**config.mk**
```make
export PLATFORM = asap7
export DESIGN_NAME = receiver_frame_sync_flat
export DESIGN_NICKNAME = d
export VERILOG_FILES = /design/src/rtl/receiver_pkg.sv /design/src/rtl/receiver_frame_sync_if.sv /design/src/rtl/receiver_symbol_timing.sv /design/src/rtl/receiver_frame_sync.sv /design/src/flat_wrapper.sv
export SDC_FILE = /design/constraint.sdc
export NUM_CORES = 1
export LEC_CHECK = 0
export BUFFER_PORTS_ARGS = -buffer_cell BUFx2_ASAP7_75t_R
export CAP_MARGIN = 20
export CELL_PAD_IN_SITES_DETAIL_PLACEMENT = 1
export CELL_PAD_IN_SITES_GLOBAL_PLACEMENT = 2
export CORE_ASPECT_RATIO = 0.6
export CORE_MARGIN = 1
export CORE_UTILIZATION = 39
export CORNER = BC
export CTS_CLUSTER_SIZE = 30
export DETAILED_ROUTE_END_ITERATION = 12
export PLACE_DENSITY_LB_ADDON = 0.1
export SLEW_MARGIN = 0
export SYNTH_ARGS = -nofsm -noshare
export SYNTH_HDL_FRONTEND = slang
export SYNTH_SLANG_ARGS = --single-unit
```
**constraint.sdc**
```tcl
# times in ps, capacitances in fF
create_clock -name clock -period 280 [get_ports clock]
set_clock_uncertainty 15 [all_clocks]
set_input_delay 56 -clock clock [delete_from_list [all_inputs] [get_ports clock]]
set_output_delay 56 -clock clock [all_outputs]
set_load 0.5 [all_outputs]
```
**src/rtl/receiver_pkg.sv**
```systemverilog
// ---------------------------------------------------------------------------
// receiver_pkg
// Shared constants and types for the receiver frame synchroniser.
//   BYTE_W                  : width of a payload / length byte
//   SYNC_W                  : width of the frame marker
//   DEF_SAMPLES_PER_SYMBOL  : default clocks per transmitted bit
//   DEF_SLICE_THRESHOLD     : default slicer decision level
//   DEF_SYNC_WORD           : default frame marker, searched MSB-first
//   rx_state_t              : framing state machine encoding
// ---------------------------------------------------------------------------
package receiver_pkg;

   localparam int BYTE_W = 8;
   localparam int SYNC_W = 16;

   localparam int              DEF_SAMPLES_PER_SYMBOL = 8;
   localparam logic [7:0]      DEF_SLICE_THRESHOLD    = 8'h80;
   localparam logic [SYNC_W-1:0] DEF_SYNC_WORD        = 16'hA5C3;

   typedef enum logic [1:0] {
      ST_IDLE,
      ST_HUNT,
      ST_LEN,
      ST_PAYLOAD
   } rx_state_t;

endpackage

```
**src/rtl/receiver_frame_sync_if.sv**
```systemverilog
// ---------------------------------------------------------------------------
// receiver_frame_sync_if
// Valid/ready byte stream leaving the frame synchroniser.
//   rx_data  : received payload byte
//   rx_valid : rx_data holds a byte not yet taken
//   rx_ready : consumer takes the byte when rx_valid && rx_ready
//   rx_last  : rx_data is the final payload byte of its frame
// master = byte producer (the receiver), slave = byte consumer.
// ---------------------------------------------------------------------------
interface receiver_frame_sync_if import receiver_pkg::*; ();

   logic [BYTE_W-1:0] rx_data;
   logic              rx_valid;
   logic              rx_ready;
   logic              rx_last;

   modport master (
      output rx_data,
      output rx_valid,
      output rx_last,
      input  rx_ready
   );

   modport slave (
      input  rx_data,
      input  rx_valid,
      input  rx_last,
      output rx_ready
   );

endinterface

```
**src/rtl/receiver_symbol_timing.sv**
```systemverilog
// ---------------------------------------------------------------------------
// receiver_symbol_timing
// Slices the ADC sample stream to bits and recovers the symbol timing.
//   clock      : rising-edge clock, one ADC sample per cycle
//   resetN     : synchronous active-low reset
//   sample     : unsigned ADC sample
//   strobe     : high for one cycle in the middle of each symbol
//   symbol_bit : decided bit, valid when strobe is high
// SAMPLES_PER_SYMBOL is expected to be even and within 4..64.
// ---------------------------------------------------------------------------
module receiver_symbol_timing import receiver_pkg::*; #(
   parameter int         SAMPLES_PER_SYMBOL = DEF_SAMPLES_PER_SYMBOL,
   parameter logic [7:0] SLICE_THRESHOLD    = DEF_SLICE_THRESHOLD
) (
   input  logic              clock,
   input  logic              resetN,
   input  logic [BYTE_W-1:0] sample,
   output logic              strobe,
   output logic              symbol_bit
);

   localparam int               CNT_W    = $clog2(SAMPLES_PER_SYMBOL);
   localparam logic [CNT_W-1:0] CNT_LAST = CNT_W'(SAMPLES_PER_SYMBOL - 1);
   localparam logic [CNT_W-1:0] CNT_MID  = CNT_W'(SAMPLES_PER_SYMBOL / 2);

   logic             slice_now;
   logic             sliced;
   logic [CNT_W-1:0] phase;

   assign slice_now = (sample >= SLICE_THRESHOLD);

   // The sliced bit is registered once. The phase counter is zeroed in the
   // same cycle a new sliced level first appears, so phase 0 always marks the
   // first sample of a symbol after an edge; between edges it free-runs with
   // the symbol period so long runs of equal bits keep their alignment.
   always_ff @(posedge clock) begin
      if (!resetN) begin
         sliced <= 1'b0;
         phase  <= '0;
      end else begin
         sliced <= slice_now;
         if (slice_now != sliced) begin
            phase <= '0;
         end else if (phase == CNT_LAST) begin
            phase <= '0;
         end else begin
            phase <= phase + 1'b1;
         end
      end
   end

   // Deciding at the half-symbol point keeps the sample furthest from both
   // edges of the bit.
   assign strobe     = (phase == CNT_MID);
   assign symbol_bit = sliced;

endmodule

```
**src/rtl/receiver_frame_sync.sv**
```systemverilog
// ---------------------------------------------------------------------------
// receiver_frame_sync
// Finds SYNC_WORD in the sliced bit stream, reads a length byte, then
// delivers that many payload bytes on a valid/ready byte interface.
//   clock             : rising-edge clock
//   resetN            : synchronous active-low reset
//   receiver_sync_in  : enable; low forces the framer to IDLE
//   receiver_ad       : ADC sample of the sender output, one per clock
//   rx                : byte stream (master side)
//   receiver_sync_out : high while locked to a frame (LEN, PAYLOAD)
//   rx_overflow       : one-cycle pulse when a completed byte is dropped
// ---------------------------------------------------------------------------
module receiver_frame_sync import receiver_pkg::*; #(
   parameter int                SAMPLES_PER_SYMBOL = DEF_SAMPLES_PER_SYMBOL,
   parameter logic [7:0]        SLICE_THRESHOLD    = DEF_SLICE_THRESHOLD,
   parameter logic [SYNC_W-1:0] SYNC_WORD          = DEF_SYNC_WORD
) (
   input  logic                        clock,
   input  logic                        resetN,
   input  logic                        receiver_sync_in,
   input  logic [BYTE_W-1:0]           receiver_ad,
   receiver_frame_sync_if.master       rx,
   output logic                        receiver_sync_out,
   output logic                        rx_overflow
);

   localparam logic [2:0] LAST_BIT = 3'(BYTE_W - 1);

   logic              strobe;
   logic              symbol_bit;
   rx_state_t         state;
   logic [SYNC_W-1:0] hunt_reg;
   logic [BYTE_W-1:0] shift_byte;
   logic [2:0]        bit_cnt;
   logic [BYTE_W-1:0] remaining;
   logic [SYNC_W-1:0] next_hunt;
   logic [BYTE_W-1:0] next_byte;
   logic              byte_done;
   logic              out_free;

   receiver_symbol_timing #(
      .SAMPLES_PER_SYMBOL (SAMPLES_PER_SYMBOL),
      .SLICE_THRESHOLD    (SLICE_THRESHOLD)
   ) u_timing (
      .clock      (clock),
      .resetN     (resetN),
      .sample     (receiver_ad),
      .strobe     (strobe),
      .symbol_bit (symbol_bit)
   );

   // Values the shift registers take if this cycle's strobe is accepted.
   assign next_hunt = {hunt_reg[SYNC_W-2:0], symbol_bit};
   assign next_byte = {shift_byte[BYTE_W-2:0], symbol_bit};
   assign byte_done = strobe && (bit_cnt == LAST_BIT);

   // The output slot can take a new byte if empty or being drained this cycle.
   assign out_free  = !rx.rx_valid || rx.rx_ready;

   // Framing state machine and output register. Every output is registered
   // here, so a byte completing on a strobe shows up on rx_data the cycle
   // after that strobe. A completed byte that finds the slot still occupied
   // is dropped and flagged, but the frame keeps counting so the framer
   // stays aligned with the sender. Dropping the enable behaves like a soft
   // reset of the framer that leaves rx_data/rx_last as they were.
   always_ff @(posedge clock) begin
      if (!resetN) begin
         state             <= ST_IDLE;
         hunt_reg          <= '0;
         shift_byte        <= '0;
         bit_cnt           <= '0;
         remaining         <= '0;
         rx.rx_data        <= '0;
         rx.rx_valid       <= 1'b0;
         rx.rx_last        <= 1'b0;
         receiver_sync_out <= 1'b0;
         rx_overflow       <= 1'b0;
      end else if (!receiver_sync_in) begin
         state             <= ST_IDLE;
         hunt_reg          <= '0;
         shift_byte        <= '0;
         bit_cnt           <= '0;
         remaining         <= '0;
         rx.rx_valid       <= 1'b0;
         receiver_sync_out <= 1'b0;
         rx_overflow       <= 1'b0;
      end else begin
         rx_overflow <= 1'b0;
         if (rx.rx_valid && rx.rx_ready) begin
            rx.rx_valid <= 1'b0;
         end

         case (state)
            ST_IDLE: begin
               state             <= ST_HUNT;
               hunt_reg          <= '0;
               receiver_sync_out <= 1'b0;
            end

            ST_HUNT: begin
               if (strobe) begin
                  hunt_reg <= next_hunt;
                  if (next_hunt == SYNC_WORD) begin
                     state             <= ST_LEN;
                     bit_cnt           <= '0;
                     receiver_sync_out <= 1'b1;
                  end
               end
            end

            ST_LEN: begin
               if (strobe) begin
                  shift_byte <= next_byte;
                  bit_cnt    <= bit_cnt + 3'd1;
                  if (byte_done) begin
                     if (next_byte == '0) begin
                        state             <= ST_HUNT;
                        hunt_reg          <= '0;
                        receiver_sync_out <= 1'b0;
                     end else begin
                        state     <= ST_PAYLOAD;
                        remaining <= next_byte;
                     end
                  end
               end
            end

            ST_PAYLOAD: begin
               if (strobe) begin
                  shift_byte <= next_byte;
                  bit_cnt    <= bit_cnt + 3'd1;
                  if (byte_done) begin
                     // remaining is never 0 while in PAYLOAD, so the
                     // decrement cannot wrap.
                     remaining <= remaining - 8'd1;
                     if (out_free) begin
                        rx.rx_data  <= next_byte;
                        rx.rx_last  <= (remaining == 8'd1);
                        rx.rx_valid <= 1'b1;
                     end else begin
                        rx_overflow <= 1'b1;
                     end
                     if (remaining == 8'd1) begin
                        state             <= ST_HUNT;
                        hunt_reg          <= '0;
                        receiver_sync_out <= 1'b0;
                     end
                  end
               end
            end

            default: begin
               state             <= ST_IDLE;
               receiver_sync_out <= 1'b0;
            end
         endcase
      end
   end

endmodule

```
**src/flat_wrapper.sv**
```systemverilog
// flat-port wrapper written by rule: the top's interface ports become plain ports
module receiver_frame_sync_flat import receiver_pkg::*;
#(
   parameter int                SAMPLES_PER_SYMBOL = DEF_SAMPLES_PER_SYMBOL,
   parameter logic [7:0]        SLICE_THRESHOLD    = DEF_SLICE_THRESHOLD,
   parameter logic [SYNC_W-1:0] SYNC_WORD          = DEF_SYNC_WORD
)
  (clock, resetN, receiver_sync_in, receiver_ad, receiver_sync_out, rx_overflow, rx_rx_data, rx_rx_valid, rx_rx_last, rx_rx_ready);
  receiver_frame_sync_if rx_i ();
  input  logic clock;
  input  logic resetN;
  input  logic receiver_sync_in;
  input  logic [BYTE_W-1:0] receiver_ad;
  output logic receiver_sync_out;
  output logic rx_overflow;
  output wire logic [$bits(rx_i.rx_data)-1:0] rx_rx_data;
  output wire logic [$bits(rx_i.rx_valid)-1:0] rx_rx_valid;
  output wire logic [$bits(rx_i.rx_last)-1:0] rx_rx_last;
  input wire logic [$bits(rx_i.rx_ready)-1:0] rx_rx_ready;
  assign rx_rx_data = rx_i.rx_data;
  assign rx_rx_valid = rx_i.rx_valid;
  assign rx_rx_last = rx_i.rx_last;
  assign rx_i.rx_ready = rx_rx_ready;
  receiver_frame_sync #(.SAMPLES_PER_SYMBOL(SAMPLES_PER_SYMBOL), .SLICE_THRESHOLD(SLICE_THRESHOLD), .SYNC_WORD(SYNC_WORD)) u_core (.clock(clock), .resetN(resetN), .receiver_sync_in(receiver_sync_in), .receiver_ad(receiver_ad), .rx(rx_i), .receiver_sync_out(receiver_sync_out), .rx_overflow(rx_overflow));
endmodule
```
== Word level (Yosys, flattened, before mapping) ==
Cells that the tools add are included.

* Word-level logic and storage cells: 97
* RAM bits: 0
* Input bits: 12
* Output and inout bits: 12
* Memories kept: 0
* Register bits after elaboration: 51
* Latch bits: 0
* Bits in read-only memories: 0

* Multiply operators: 0
* Divide/modulo/power cells: 0
* Equality and inequality tests: 19
* Reductions and logical operators: 19
* Magnitude comparators: 1
* Shift-type cells: 0
* $add $sub $neg: 3
* Bitwise gates (word level): 1
* Multiplexer cells: 42

{| class="wikitable"
|+ Operator list
! kind !! number
|-
| $mux 15 || 7
|-
| $pmux 15 s4 || 1
|-
| $mux 8 || 5
|-
| $ne 2x1->1 const B || 9
|-
| $eq 16x16->1 const B || 1
|-
| $mux 2 || 8
|-
| $pmux 8 s2 || 1
|-
| $mux 1 || 14
|-
| $reduce_and 7->1 || 2
|-
| $reduce_and 5->1 || 2
|-
| $eq 3x3->1 const B || 3
|-
| $mux 3 || 3
|-
| $eq 8x1->1 const B || 1
|-
| $ge 8x8->1 const B || 1
|-
| $logic_not 8->1 || 1
|-
| $pmux 2 s4 || 1
|-
| $reduce_and 8->1 || 1
|-
| $sub 8x1->8 const B || 1
|-
| $add 3x1->3 const B || 2
|-
| $pmux 3 s2 || 1
|-
| $reduce_and 6->1 || 1
|-
| $eq 2x2->1 const B || 2
|-
| $pmux 1 s4 || 1
|-
| $reduce_and 2->1 || 2
|-
| 12 further kinds || 14
|}

== Depth between registers and ports, before layout ==
Gate-level depths: netlist (run 1).

* Word-level depth: 6
* Mapped depth: 7

== By module ==
A second synthesis (run 1) with hierarchy kept.

* Cells, all modules: 293
* Area total of the unflattened synthesis: 36.785 µm²

{| class="wikitable"
|+ Modules (own cells, without submodules)
! module !! cells an instance !! times used !! area each (µm²)
|-
| receiver_frame_sync || 278 || 1 || 34.511
|-
| receiver_symbol_timing || 15 || 1 || 2.274
|}

== Worst setup path before layout (run 1) ==
OpenSTA, ideal clock, no wires.

* Path type: flip-flop to flip-flop
* From: register u_core.u_timing.phase[0]
* To: register u_core.rx.rx_data[7] (netlist name)
* Cell stages (with the launch flop): 8
* Arrival time: 185.5 ps
* Period minus slack after synthesis: 210.6 ps
* Buffers on the path: 2
* Library setup time: 10.1 ps
* Path slack: 69.4 ps
* Data required time: 254.9 ps
* Cell sequence: DFFHQNx1 AND2x4 AND4x2 OA211x2 BUFx6f BUFx12f NAND2x2 OA211x2

* Word-level cells in the longest chain between the ends: 3

{| class="wikitable"
|+ RTL lines
! what !! line !! RTL
|-
| start: declaration || receiver_symbol_timing.sv:28 || <nowiki>logic [CNT_W-1:0] phase;</nowiki>
|-
| start signal: assignment || receiver_symbol_timing.sv:47 || <nowiki>phase <= phase + 1'b1;</nowiki>
|-
| $eq 3x3->1 (*) || receiver_symbol_timing.sv:54 || <nowiki>assign strobe = (phase == CNT_MID);</nowiki>
|-
| $logic_and 1x1->1 || receiver_frame_sync.sv:55 || <nowiki>assign byte_done = strobe && (bit_cnt == LAST_BIT);</nowiki>
|-
| $reduce_and 5->1 (no line) (*) || - ||
|}

Mark *: on every way between the ends. The rest lies on a longest branch, timed or not.
A chain may end at the register's enable or synchronous reset.

== Worst setup path after layout (run 1) ==
* From: register u_core.remaining[6]
* To: register u_core.hunt_reg[3]

* Word-level cells in the longest chain between the ends: 3

{| class="wikitable"
|+ RTL lines
! what !! line !! RTL
|-
| start: declaration || receiver_frame_sync.sv:35 || <nowiki>logic [BYTE_W-1:0] remaining;</nowiki>
|-
| start signal: assignment || receiver_frame_sync.sv:122 || <nowiki>remaining <= next_byte;</nowiki>
|-
| start signal: assignment || receiver_frame_sync.sv:135 || <nowiki>remaining <= remaining - 8'd1;</nowiki>
|-
| $eq 8x1->1 || receiver_frame_sync.sv:143 || <nowiki>if (remaining == 8'd1) begin</nowiki>
|-
| $ne 2x1->1 (no line) || - ||
|-
| $reduce_and 7->1 (no line) || - ||
|-
| end signal: assignment || receiver_frame_sync.sv:102 || <nowiki>hunt_reg <= next_hunt;</nowiki>
|-
| end: declaration || receiver_frame_sync.sv:32 || <nowiki>logic [SYNC_W-1:0] hunt_reg;</nowiki>
|}

No other way between the ends.

==> results of run 1 <==
[path summary, 6_finish.rpt]
kind,to,cells after the start,slack (ps)
min,u_core.u_timing.symbol_bit,2,9
max,u_core.hunt_reg[3],6,50
max reg2reg,u_core.hunt_reg[3],6,50
min reg2reg,u_core.receiver_sync_out,3,35
[where the power goes]
part	internal [mW]	total (mW)	switching (mW)	leakage [nW]
registers	0.275	0.279	0.00349	8.40
logic	0.0169	0.0471	0.0301	17.7
clock network	0.0498	0.138	0.0878	0.473
[per-layer routing]
layer | global-route usage | vias to the layer above | wire length (um)
M5 | 0.0166 | 0 | 12
M2 | 0.176 | 1394 | 385
M7 | 0 | - | 0
M3 | 0.104 | 56 | 273
M6 | 0 | 0 | 0
M1 | - | 1047 | -
M4 | 0.0226 | 17 | 33
[cells in the final DEF, fill, tap and decap left out, types with 2 or more instances in the layout]
master,synthesis,routed
DFFHQNx1,51,51
INVx1,43,43
AND3x1,25,25
OA21x2,23,23
NAND2x1,23,23
OA211x2,21,21
NOR2x1,20,20
BUFx2,11,17
AO21x1,10,10
AND2x2,9,9
OR3x1,8,8
AOI21x1,7,7
BUFx3,4,7
AND4x1,6,6
OR2x2,6,6
BUFx4,0,5
NOR3x1,3,3
OR5x1,3,3
OR4x1,3,3
OAI21x1,3,3
AND5x1,2,2
XOR2x2,2,2
AO221x1,2,2
[cell families (layout without fill, tap and decap cells)]
| kind of cell | after synthesis | after routing | share of synthesized area |
|---|---|---|---|
| flip-flops | 51 | 51 | 0.391 |
| buffers and inverters | 61 | 74 | 0.0936 |
| AO/OA/AOI/OAI | 73 | 73 | 0.224 |
| XOR/XNOR | 3 | 3 | 0.0127 |
| AND/OR/NAND/NOR | 113 | 113 | 0.278 |
[cell type report]
cell class | instances | area (um2)
Multi-Input combinational cell | 189 | 19.6
Sequential cell | 51 | 14.9
Inverter | 43 | 1.88
Tap cell | 56 | 1.63
Timing Repair Buffer | 24 | 1.92
Clock buffer | 6 | 0.583
Fill cell | 592 | 55.4
Clock inverter | 1 | 0.0729
[worst max-delay path, delay by kind of cell, from the launching register on]
kind                   cells  cell delay, ps
AOI/OAI and AO/OA          2              35
DFF                        1              52
buffers and inverters      1              20
and+or+nand+nor            3              88
==> summary.txt, run 1 <==
Floorplanning
  • Die area: 142 um2
  • Starting Density: 0.396
  • # IOs: 24
  • Placeable Area: 95.9 um2
  • Die H: 9.65 um
  • Core Rows: 28
  • Die span in x: 14.7 um

Place
  • Placed instance area: 39.9 um2
  • Placer Congestion: 0.521
  • Placed cells: 363
  • Detailed Place HPWL: 512 um
  • Pre-CTS setup slack: 51.0 ps
  • Port Buffers: 16

Worst setup path
  • WP data required: 302 ps
  • CP max-delay cell: DFFHQNx1
  • Reg2reg start: u_core.remaining[6]
  • Crit path max fanout: 30
  • CP cell instances: AND4x1 -> AND5x1 -> OA221x2 -> BUFx6f -> AND3x1 -> OA21x2
  • Worst setup SP type: flip-flop
  • Crit path launch: u_core.remaining[6]
  • CP peak stage delay: 52 ps
  • Critical Path AT: 251 ps
  • Setup Crit Path Kind: flip-flop to flip-flop
  • Setup crit end kind: flip-flop

Logic synthesis
  • Primary FF master, synth: DFFHQNx1
  • Warnings from Yosys: 1
  • Synth cell types: 38
  • Synthesized flop and latch total: 51
  • Area contributors post-synth: DFFHQNx1, OA211x2, OA21x2
  • Post-synthesis async set-or-reset flop share: 0
  • Cell area after synthesis: 38.0 um2
  • Largest area contributor in the netlist: DFFHQNx1
  • Share of the synthesized area in the top cell type: 0.391
  • Commonest cells post-synth: DFFHQNx1, INVx1, AND3x1
  • Most common cell in the netlist: DFFHQNx1
  • Avg Cell Area, Syn: 0.126 um2
  • Seq/Total Area, Yosys: 0.391
  • Cells after Synth: 301
  • Net count after synthesis: 313

Routing
  • Wire per inst: 1.91 um
  • Via count: 2,514
  • DRC: 0
  • DR vias/cell: 6.79
  • Drt total wl: 705 um
  • Drt first-iter violations: 78
  • DR pass1 iterations: 3
  • ANT nets after route: 0

Clock tree
  • CTS sink cnt: 51
  • Hold_buf cts: 0
  • CTS clock-pin slew for the worst setup and hold paths: 22 ps
  • H-tree depth: 2
  • CTS tree: done
  • Clock latency on the worst-skew pair: 44 ps
  • Clock root cell: BUFx4
  • Clock Path Buffers: 2
  • Post-CTS Resized: 0
  • Post-CTS setup buffer count: 0
  • CTS Buf Count: 5

Global routing
  • Total Routing Usage GR: 0.0652
  • First-pass GRT wire length: 1.16 mm
  • Vias in the first global route: 2,395
  • Largest net degree at the start of global routing: 31
  • Grt ovf: 0

Finish
  • Cell area after layout: 40.5 um2
  • Final core utilization: 0.423
  • Final nets: 326
  • Layout cell share with drive strength beyond 1: 0.325
  • Antenna cells: 0
  • Max reg flops: 15
  • Non-filler cells, final: 370
  • Syn-to-layout area delta: 6.67%

Outcome
  • Status: finished clean

Pwr
  • Worst VDD drop: 2.66 mV
  • Tot Pwr: 463 uW
  • Leakage: 26.6 nW
  • Pwr Density: 11,400 nW/um2

Timing
  • Worst slew pin tran: 99.7 ps
  • Worst setup margin: 50.4 ps
  • Unrepaired setup endpoints after global routing: no
  • Min cycle time layout: 230 ps
  • Final count of negative-setup-slack endpoints: 0
  • WHS: 8.76 ps
  • Setup TNS Final: 0 ps
  • Peak Freq: 4360 MHz
  • Final period util: 0.820
  • Max_slew headroom: 0.688
  • Slew Limit Fails: 0
  • Fin. Hold Viols: 0

Hold path
  • Worst min-delay path category: input pin to flip-flop
  • Worst hold start: receiver_ad[7]

Run
  • Max Cap Viol: 0
(Power assumes the default switching activity.)
==> run 2, diff against run 1 <==
Settings changed: CORE_UTILIZATION 39 to 35.
Clock period 280 ps to 210 ps, I/O delays scaled along.
==> run 2 against run 1 <==
Hold slack lost 2.1 ps. Critical path depth unchanged. Sequential share of layout area shrank 5.0 points. Wire length is 13% higher. Worst setup slack lost 47 ps. Final cell count increased by 17%. Largest power group unchanged. Die area is 9.4% higher. Non-clock buffer count up 60. Count of clock-buffer cells in the layout rose by 2. Largest cell class unchanged. Combinational power rose by 110%. Clock power grew 110%. Total power is 63% higher. Highest routed layer unchanged.
==> summary.txt, run 2 (same netlist as run 1, synthesis figures left out) <==
Pwr
  • Combinational power share: 0.134 (+0.032)
  • Clk pwr share: 0.375 (+0.078)
  • Pwr Density: 16,000 nW/um2 (+40%)
  • Worst VDD drop: 4.47 mV (+68%)
  • P_sw: 177 uW (+46%)
  • Leakage: 35.3 nW (+33%)
  • Reg power frac: 0.491 (-0.110)
  • Switching fraction of total power: 0.234 (-0.0276)
  • Internal Power: 577 uW (+69%)

Clock tree
  • H-tree depth: 2 (unchanged)
  • CTS clock-pin slew for the worst setup and hold paths: 22 ps (about the same)
  • Clock latency on the worst-skew pair: 44 ps (about the same)
  • CTS sink cnt: 51 (unchanged)
  • Clock Path Buffers: 2 (unchanged)
  • CTS tree: done
  • CTS Buf Count: 5 (unchanged)
  • Clock root cell: BUFx4

Finish
  • Syn-to-layout area delta: 23.6%
  • Commonest cells after routing, fill and taps aside: BUFx3, DFFHQNx1, INVx1
  • Antenna cells: 0 (unchanged)
  • Final nets: 386 (+18%)
  • Non-filler cells, final: 433 (+17%)
  • Layout cell share with drive strength beyond 1: 0.445 (+0.120)
  • Commonest non-fill, non-tap cell in the layout: BUFx3
  • Max reg flops: 15 (unchanged)

Global routing
  • Total Routing Usage GR: 0.0631 (-0.00203)
  • First-pass GRT wire length: 1.25 mm (+7.7%)
  • Largest net degree at the start of global routing: 20 (-35%)
  • GR Layer Usage M4: 0.0224 (-0.000218)
  • Grt ovf: 0 (unchanged)
  • Vias in the first global route: 2,531 (+5.7%)
  • GR Util M3: 0.0999 (-0.00399)
  • Most Crowded Layer GR: M2
  • GR M2 Demand/Resource: 0.174 (-0.00174)

Place
  • Port Buffers: 16 (unchanged)
  • Detailed Place HPWL: 604 um (+18%)
  • Placed cells: 414 (+14%)
  • Placer Congestion: 0.523 (+0.36%)

Timing
  • Max_slew headroom: 0.843 (+0.155)
  • Final count of negative-setup-slack endpoints: 0 (unchanged)
  • Min cycle time layout: 207 ps (-22.6 ps)
  • Worst slew pin tran: 50.1 ps (-49.6 ps)
  • Final period util: 0.986 (+0.166)
  • Slew Limit Fails: 0 (unchanged)
  • Fin. Hold Viols: 0 (unchanged)
  • Peak Freq: 4830 MHz (+11%)
  • Setup TNS Final: 0 ps (unchanged)

Worst setup path
  • Critical Path Sink: u_core.remaining[7]
  • Reg2reg path depth: 6 (unchanged)
  • Critical Path AT: 237 ps (-15 ps)
  • Crit path launch: u_core.state[1]
  • Reg2reg start: u_core.state[1]
  • Crit path max fanout: 8 (-73%)
  • Setup crit end kind: flip-flop
  • Worst setup SP type: flip-flop
  • Flop-to-flop setup slack: 3 ps (-47 ps)
  • WP data required: 240 ps (-62 ps)
  • Setup Crit Path Kind: flip-flop to flip-flop
  • R2R Path End: u_core.remaining[7]

Routing
  • DRC: 0 (unchanged)
  • Drt first-iter violations: 76 (-2.6%)
  • DR pass1 iterations: 4 (+1)
  • DR vias/cell: 6.44 (-5.3%)
  • Drt total wl: 799 um (+13%)
  • Wire per inst: 1.85 um (-3.2%)
  • Via count: 2,787 (+11%)
  • ANT nets after route: 0 (unchanged)

Hold path
  • Worst min-delay path category: input pin to flip-flop
  • Worst hold start: receiver_ad[7]
  • Hold Path Depth: 3 (+1)

Floorplanning
  • Die span in x: 15.5 um (+4.8%)
  • Die area: 156 um2 (+9.4%)
  • # IOs: 24 (unchanged)
  • Placeable Area: 105 um2 (+9.3%)
  • Die H: 10.1 um (+4.4%)
  • Starting Density: 0.362 (-0.0337)
  • Core Rows: 29 (+3.6%)

Run
  • Max Cap Viol: 0 (unchanged)

Outcome
  • Status: finished clean
-- run 2: cell types whose count changed in the layout (fill, tap and decap cells not counted), sizes merged --
cell and change:
BUF +62, INV -1
-- run 2: what timing repair did --
action,4_1_cts,5_1_grt
setup buffers,0,8
hold buffers,2,0
gates resized for setup,0,9
setup endpoints to repair,0,14
hold endpoints to repair,2,0
-- run 2: critical path, stage by stage, from the launching register on --
cell and delay (ps):
DFFHQNx1 49, BUFx3 22, OR5x1 41, AOI21x1 30
BUFx3 22, AOI21x1 8, OA21x2 17
-- run 2: final cells by class --
type,count,area [um2]
sequential,51,14.9
clock buffer,8,1.25
fill,690,57.9
multi-input combinational,189,19.8
tap,58,1.69
timing repair buffer,84,7.49
inverter,43,1.88
-- run 2: routing by layer --
layer,wire length [um],vias up,share of wire
M2,429,1527,0.54
M3,312,77,0.39
M5,10,0,0.013
M4,46,15,0.058
M7,0,-,0
M1,-,1168,-
M6,0,0,0
-- run 2: worst min-delay path by stage --
stage,slack (ps),endpoint
after global routing,6,u_core.u_timing.symbol_bit
after floorplan,29,u_core.u_timing.symbol_bit
after detailed placement,35,u_core.receiver_sync_out
after CTS,6,u_core.u_timing.symbol_bit
final,7,u_core.u_timing.symbol_bit
after global placement,35,u_core.receiver_sync_out
-- run 2: power by group through the flow --
stage	clock, mW	combinational, mW	sequential (mW)
floorplan	0	0.0569	0.385
CTS	0.287	0.0874	0.370
finish	0.283	0.101	0.370
global placement	0	0.0860	0.385
global route	0.295	0.105	0.371
detailed placement	0	0.0864	0.385
-- run 2: stage by stage --
step           power, mW  utilization  hold WS (ps)  cell area [um2]  setup slack, ps
5_1_grt            0.771        0.448          6.12             47.0           -0.259
3_5_place_dp       0.472        0.424          34.8             44.4            -1.63
4_1_cts            0.745        0.437          6.05             45.8            0.333
3_3_place_gp       0.471        0.424          35.0             44.4          -0.0725
2_1_floorplan      0.442            -          29.2             38.0             2.99
6_report           0.754        0.448          6.71             47.0             3.04
==> run 3, diff against run 2 <==
Settings changed: GPL_TIMING_DRIVEN set to 0, SYNTH_HIERARCHICAL set to 1, SYNTH_MINIMUM_KEEP_SIZE set to 0.
==> run 3 against run 2 <==
The flow now finishes with violations (setup timing). Cell area is 3.5% lower. Synthesized cell count is 2.7% lower. Total power decreased by 7.7%. Fmax is 3.0% lower. Combinational power is 45% lower. Hold slack lost 1.4 ps. Sequential share of layout area is 1.2 points higher. Register-to-register slack got worse by 6 ps. Critical endpoint is now u_core/hunt_reg[10]. Largest power group unchanged.
==> summary.txt, run 3 <==
Outcome
  • Status: finished, violations left
  • Failing checks: setup timing

Routing
  • Wire per inst: 2.13 um (+15%)
  • DRC: 0 (unchanged)
  • M2 WL: 437 um (+1.9%)
  • Via count: 2,784 (-0.11%)
  • Wire length on M4: 58 um (+26%)
  • Drt total wl: 846 um (+5.9%)
  • DR vias/cell: 6.99 (+8.7%)
  • Drt first-iter violations: 72 (-5.3%)
  • ANT nets after route: 0 (unchanged)
  • DR pass1 iterations: 3 (-1)
  • DR WL M3: 336 um (+7.7%)

Worst setup path
  • Setup crit end kind: flip-flop
  • Setup Crit Path Kind: flip-flop to flip-flop
  • CP peak stage delay: 45 ps (-5 ps)
  • Critical Path AT: 238 ps (about the same)
  • CP cell instances: AND5x2 -> AND4x2 -> AO21x2 -> BUFx6f -> AND5x2 -> AO21x2
  • Crit path max fanout: 10 (+2)
  • Reg2reg path depth: 6 (unchanged)
  • WP data required: 234 ps (-5 ps)
  • Worst setup SP type: flip-flop
  • CP max-delay cell: DFFHQNx1

Logic synthesis
  • Warnings from Yosys: 34 (+33)
  • Commonest cells post-synth: DFFHQNx1, INVx1, AO21x1
  • Cell area after synthesis: 36.8 um2 (-3.2%)
  • Post-synthesis async set-or-reset flop share: 0 (unchanged)
  • Area contributors post-synth: DFFHQNx1, OA211x2, AO21x1
  • Seq/Total Area, Yosys: 0.404 (+0.0130)
  • Most common cell in the netlist: DFFHQNx1
  • Share of the synthesized area in the top cell type: 0.404 (+0.0130)
  • Avg Cell Area, Syn: 0.126 um2 (-0.58%)
  • Synthesized flop and latch total: 51 (unchanged)
  • Net count after synthesis: 305 (-2.6%)
  • Cells after Synth: 293 (-2.7%)
  • Largest area contributor in the netlist: DFFHQNx1
  • Primary FF master, synth: DFFHQNx1
  • Synth cell types: 30 (-21%)

Finish
  • Non-filler cells, final: 398 (-8.1%)
  • Commonest non-fill, non-tap cell in the layout: DFFHQNx1
  • Antenna cells: 0 (unchanged)
  • Syn-to-layout area delta: 23.3%
  • Final nets: 351 (-9.1%)
  • Final core utilization: 0.440 (-0.00862)
  • Commonest cells after routing, fill and taps aside: DFFHQNx1, INVx1, BUFx2
  • Max reg flops: 15 (unchanged)
  • Layout cell share with drive strength beyond 1: 0.438 (-0.00710)

Floorplanning
  • # IOs: 24 (unchanged)
  • Starting Density: 0.357 (-0.00593)
  • Placeable Area: 103 um2 (-1.6%)
  • Die area: 151 um2 (-2.7%)
  • Die H: 9.94 um (-1.3%)
  • Core Rows: 29 (unchanged)
  • Die span in x: 15.2 um (-1.4%)

Timing
  • Min cycle time layout: 213 ps (+6.41 ps)
  • Final period util: 1.02 (+0.0305)
  • Slew Limit Fails: 0 (unchanged)
  • Max_slew headroom: 0.710 (-0.133)
  • Worst setup margin: -3.37 ps (-6.41 ps)
  • Fin. Hold Viols: 0 (unchanged)
  • Final count of negative-setup-slack endpoints: 12 (+12)
  • Worst slew pin tran: 92.7 ps (+42.6 ps)
  • Peak Freq: 4690 MHz (-3.0%)
  • Unrepaired setup endpoints after global routing: yes
  • WHS: 5.26 ps (-1.45 ps)

Pwr
  • Pwr Density: 15,300 nW/um2 (-4.3%)
  • Worst VDD drop: 3.62 mV (-19%)
  • Leakage: 30.5 nW (-14%)

Place
  • Placer Congestion: 0.537 (+2.8%)
  • Port Buffers: 16 (unchanged)
  • Placed cells: 367 (-11%)
  • Detailed Place HPWL: 601 um (-0.43%)

Clock tree
  • Clock root cell: BUFx4
  • CTS clock-pin slew for the worst setup and hold paths: 25 ps (+3 ps)
  • H-tree depth: 2 (unchanged)
  • Clock Path Buffers: 2 (unchanged)
  • CTS sink cnt: 51 (unchanged)
  • Clock latency on the worst-skew pair: 46 ps (+2 ps)
  • CTS Buf Count: 5 (unchanged)
  • CTS tree: done

Run
  • Max Cap Viol: 0 (unchanged)

Global routing
  • GR Layer Usage M4: 0.0246 (+0.00216)
  • GR Util M3: 0.110 (+0.0106)
  • GR M2 Demand/Resource: 0.201 (+0.0269)
  • Grt ovf: 0 (unchanged)
  • Most Crowded Layer GR: M2
  • Vias in the first global route: 2,561 (+1.2%)
  • First-pass GRT wire length: 1.34 mm (+7.5%)
  • Largest net degree at the start of global routing: 19 (-5.0%)
  • Total Routing Usage GR: 0.0712 (+0.00812)

Hold path
  • Hold Path Depth: 3 (unchanged)
  • Worst min-delay path category: input pin to flip-flop
-- run 3: changes by cell type in the layout (fill, tap and decap cells not counted), sizes merged, moves of 14 or more --
cell   before  now
AND3       26   12
OA21       23    8
NAND2      24    6
AND5        2   17
AO21       10   37
BUF        92   62
-- run 3: critical path, delay by kind of cell (launching register included) --
family                 cells  cell delay [ps]
and+or+nand+nor            3               86
DFF                        1               44
AOI/OAI and AO/OA          2               37
buffers and inverters      1               21
-- run 3: cells by family after synthesis --
kind of cell / synth area share
compound gates: 0.252
simple gates: 0.244
flops: 0.404
buf+inv: 0.0904
xor+xnor: 0.00951
-- run 3: timing repair --
action                     CTS  global route
cloned                       0             0
setup buffers               15             5
gates resized for setup      6             3
hold buffers                 3             0
setup endpoints to repair   28            23
pin swaps                    2             1
hold endpoints to repair     5             0
-- run 3: cell type report --
type	count	area, um2
repair buffers	39	3.13
inverters	45	2.01
clock inverters	2	0.642
fillers	642	57.8
multi-input cells	180	20.6
clock buffers	6	0.948
flip-flops and latches	51	14.9
well taps	58	1.69
plain buffers	17	1.44
-- run 3: per-layer routing --
metal | vias up | part of all wire
M7 | - | 0
M6 | 0 | 0
M5 | 0 | 0.015
M4 | 14 | 0.069
M3 | 93 | 0.40
M2 | 1549 | 0.52
M1 | 1128 | -
-- run 3: stage by stage --
| step | TNS [ps] | worst slack, ps | power, mW | cell area [um2] |
|---|---|---|---|---|
| 2_1_floorplan | -81.2 | -8.13 | 0.422 | 38.5 |
| 3_3_place_gp | -365 | -23.4 | 0.432 | 41.4 |
| 3_5_place_dp | -379 | -23.9 | 0.433 | 41.4 |
| 4_1_cts | -15.5 | -2.34 | 0.701 | 44.8 |
| 5_1_grt | -81.4 | -7.73 | 0.716 | 45.3 |
| 6_report | -33.3 | -3.37 | 0.696 | 45.3 |
-- run 3: path summary, 6_finish.rpt --
check / startpoint / endpoint / slack (ps)
max: u_core/remaining[6] / u_core/hunt_reg[10] / -3
min: resetN / u_core/u_timing/phase[1] / 5
max reg2reg: u_core/remaining[6] / u_core/hunt_reg[10] / -3
min reg2reg: u_core/receiver_sync_out / u_core/receiver_sync_out / 29
-- run 3: power breakdown --
group	switching (mW)	leakage [nW]	total [mW]	internal [mW]
logic	0.0355	21.0	0.0551	0.0195
clock network	0.143	1.03	0.273	0.131
registers	0.00151	8.49	0.367	0.366
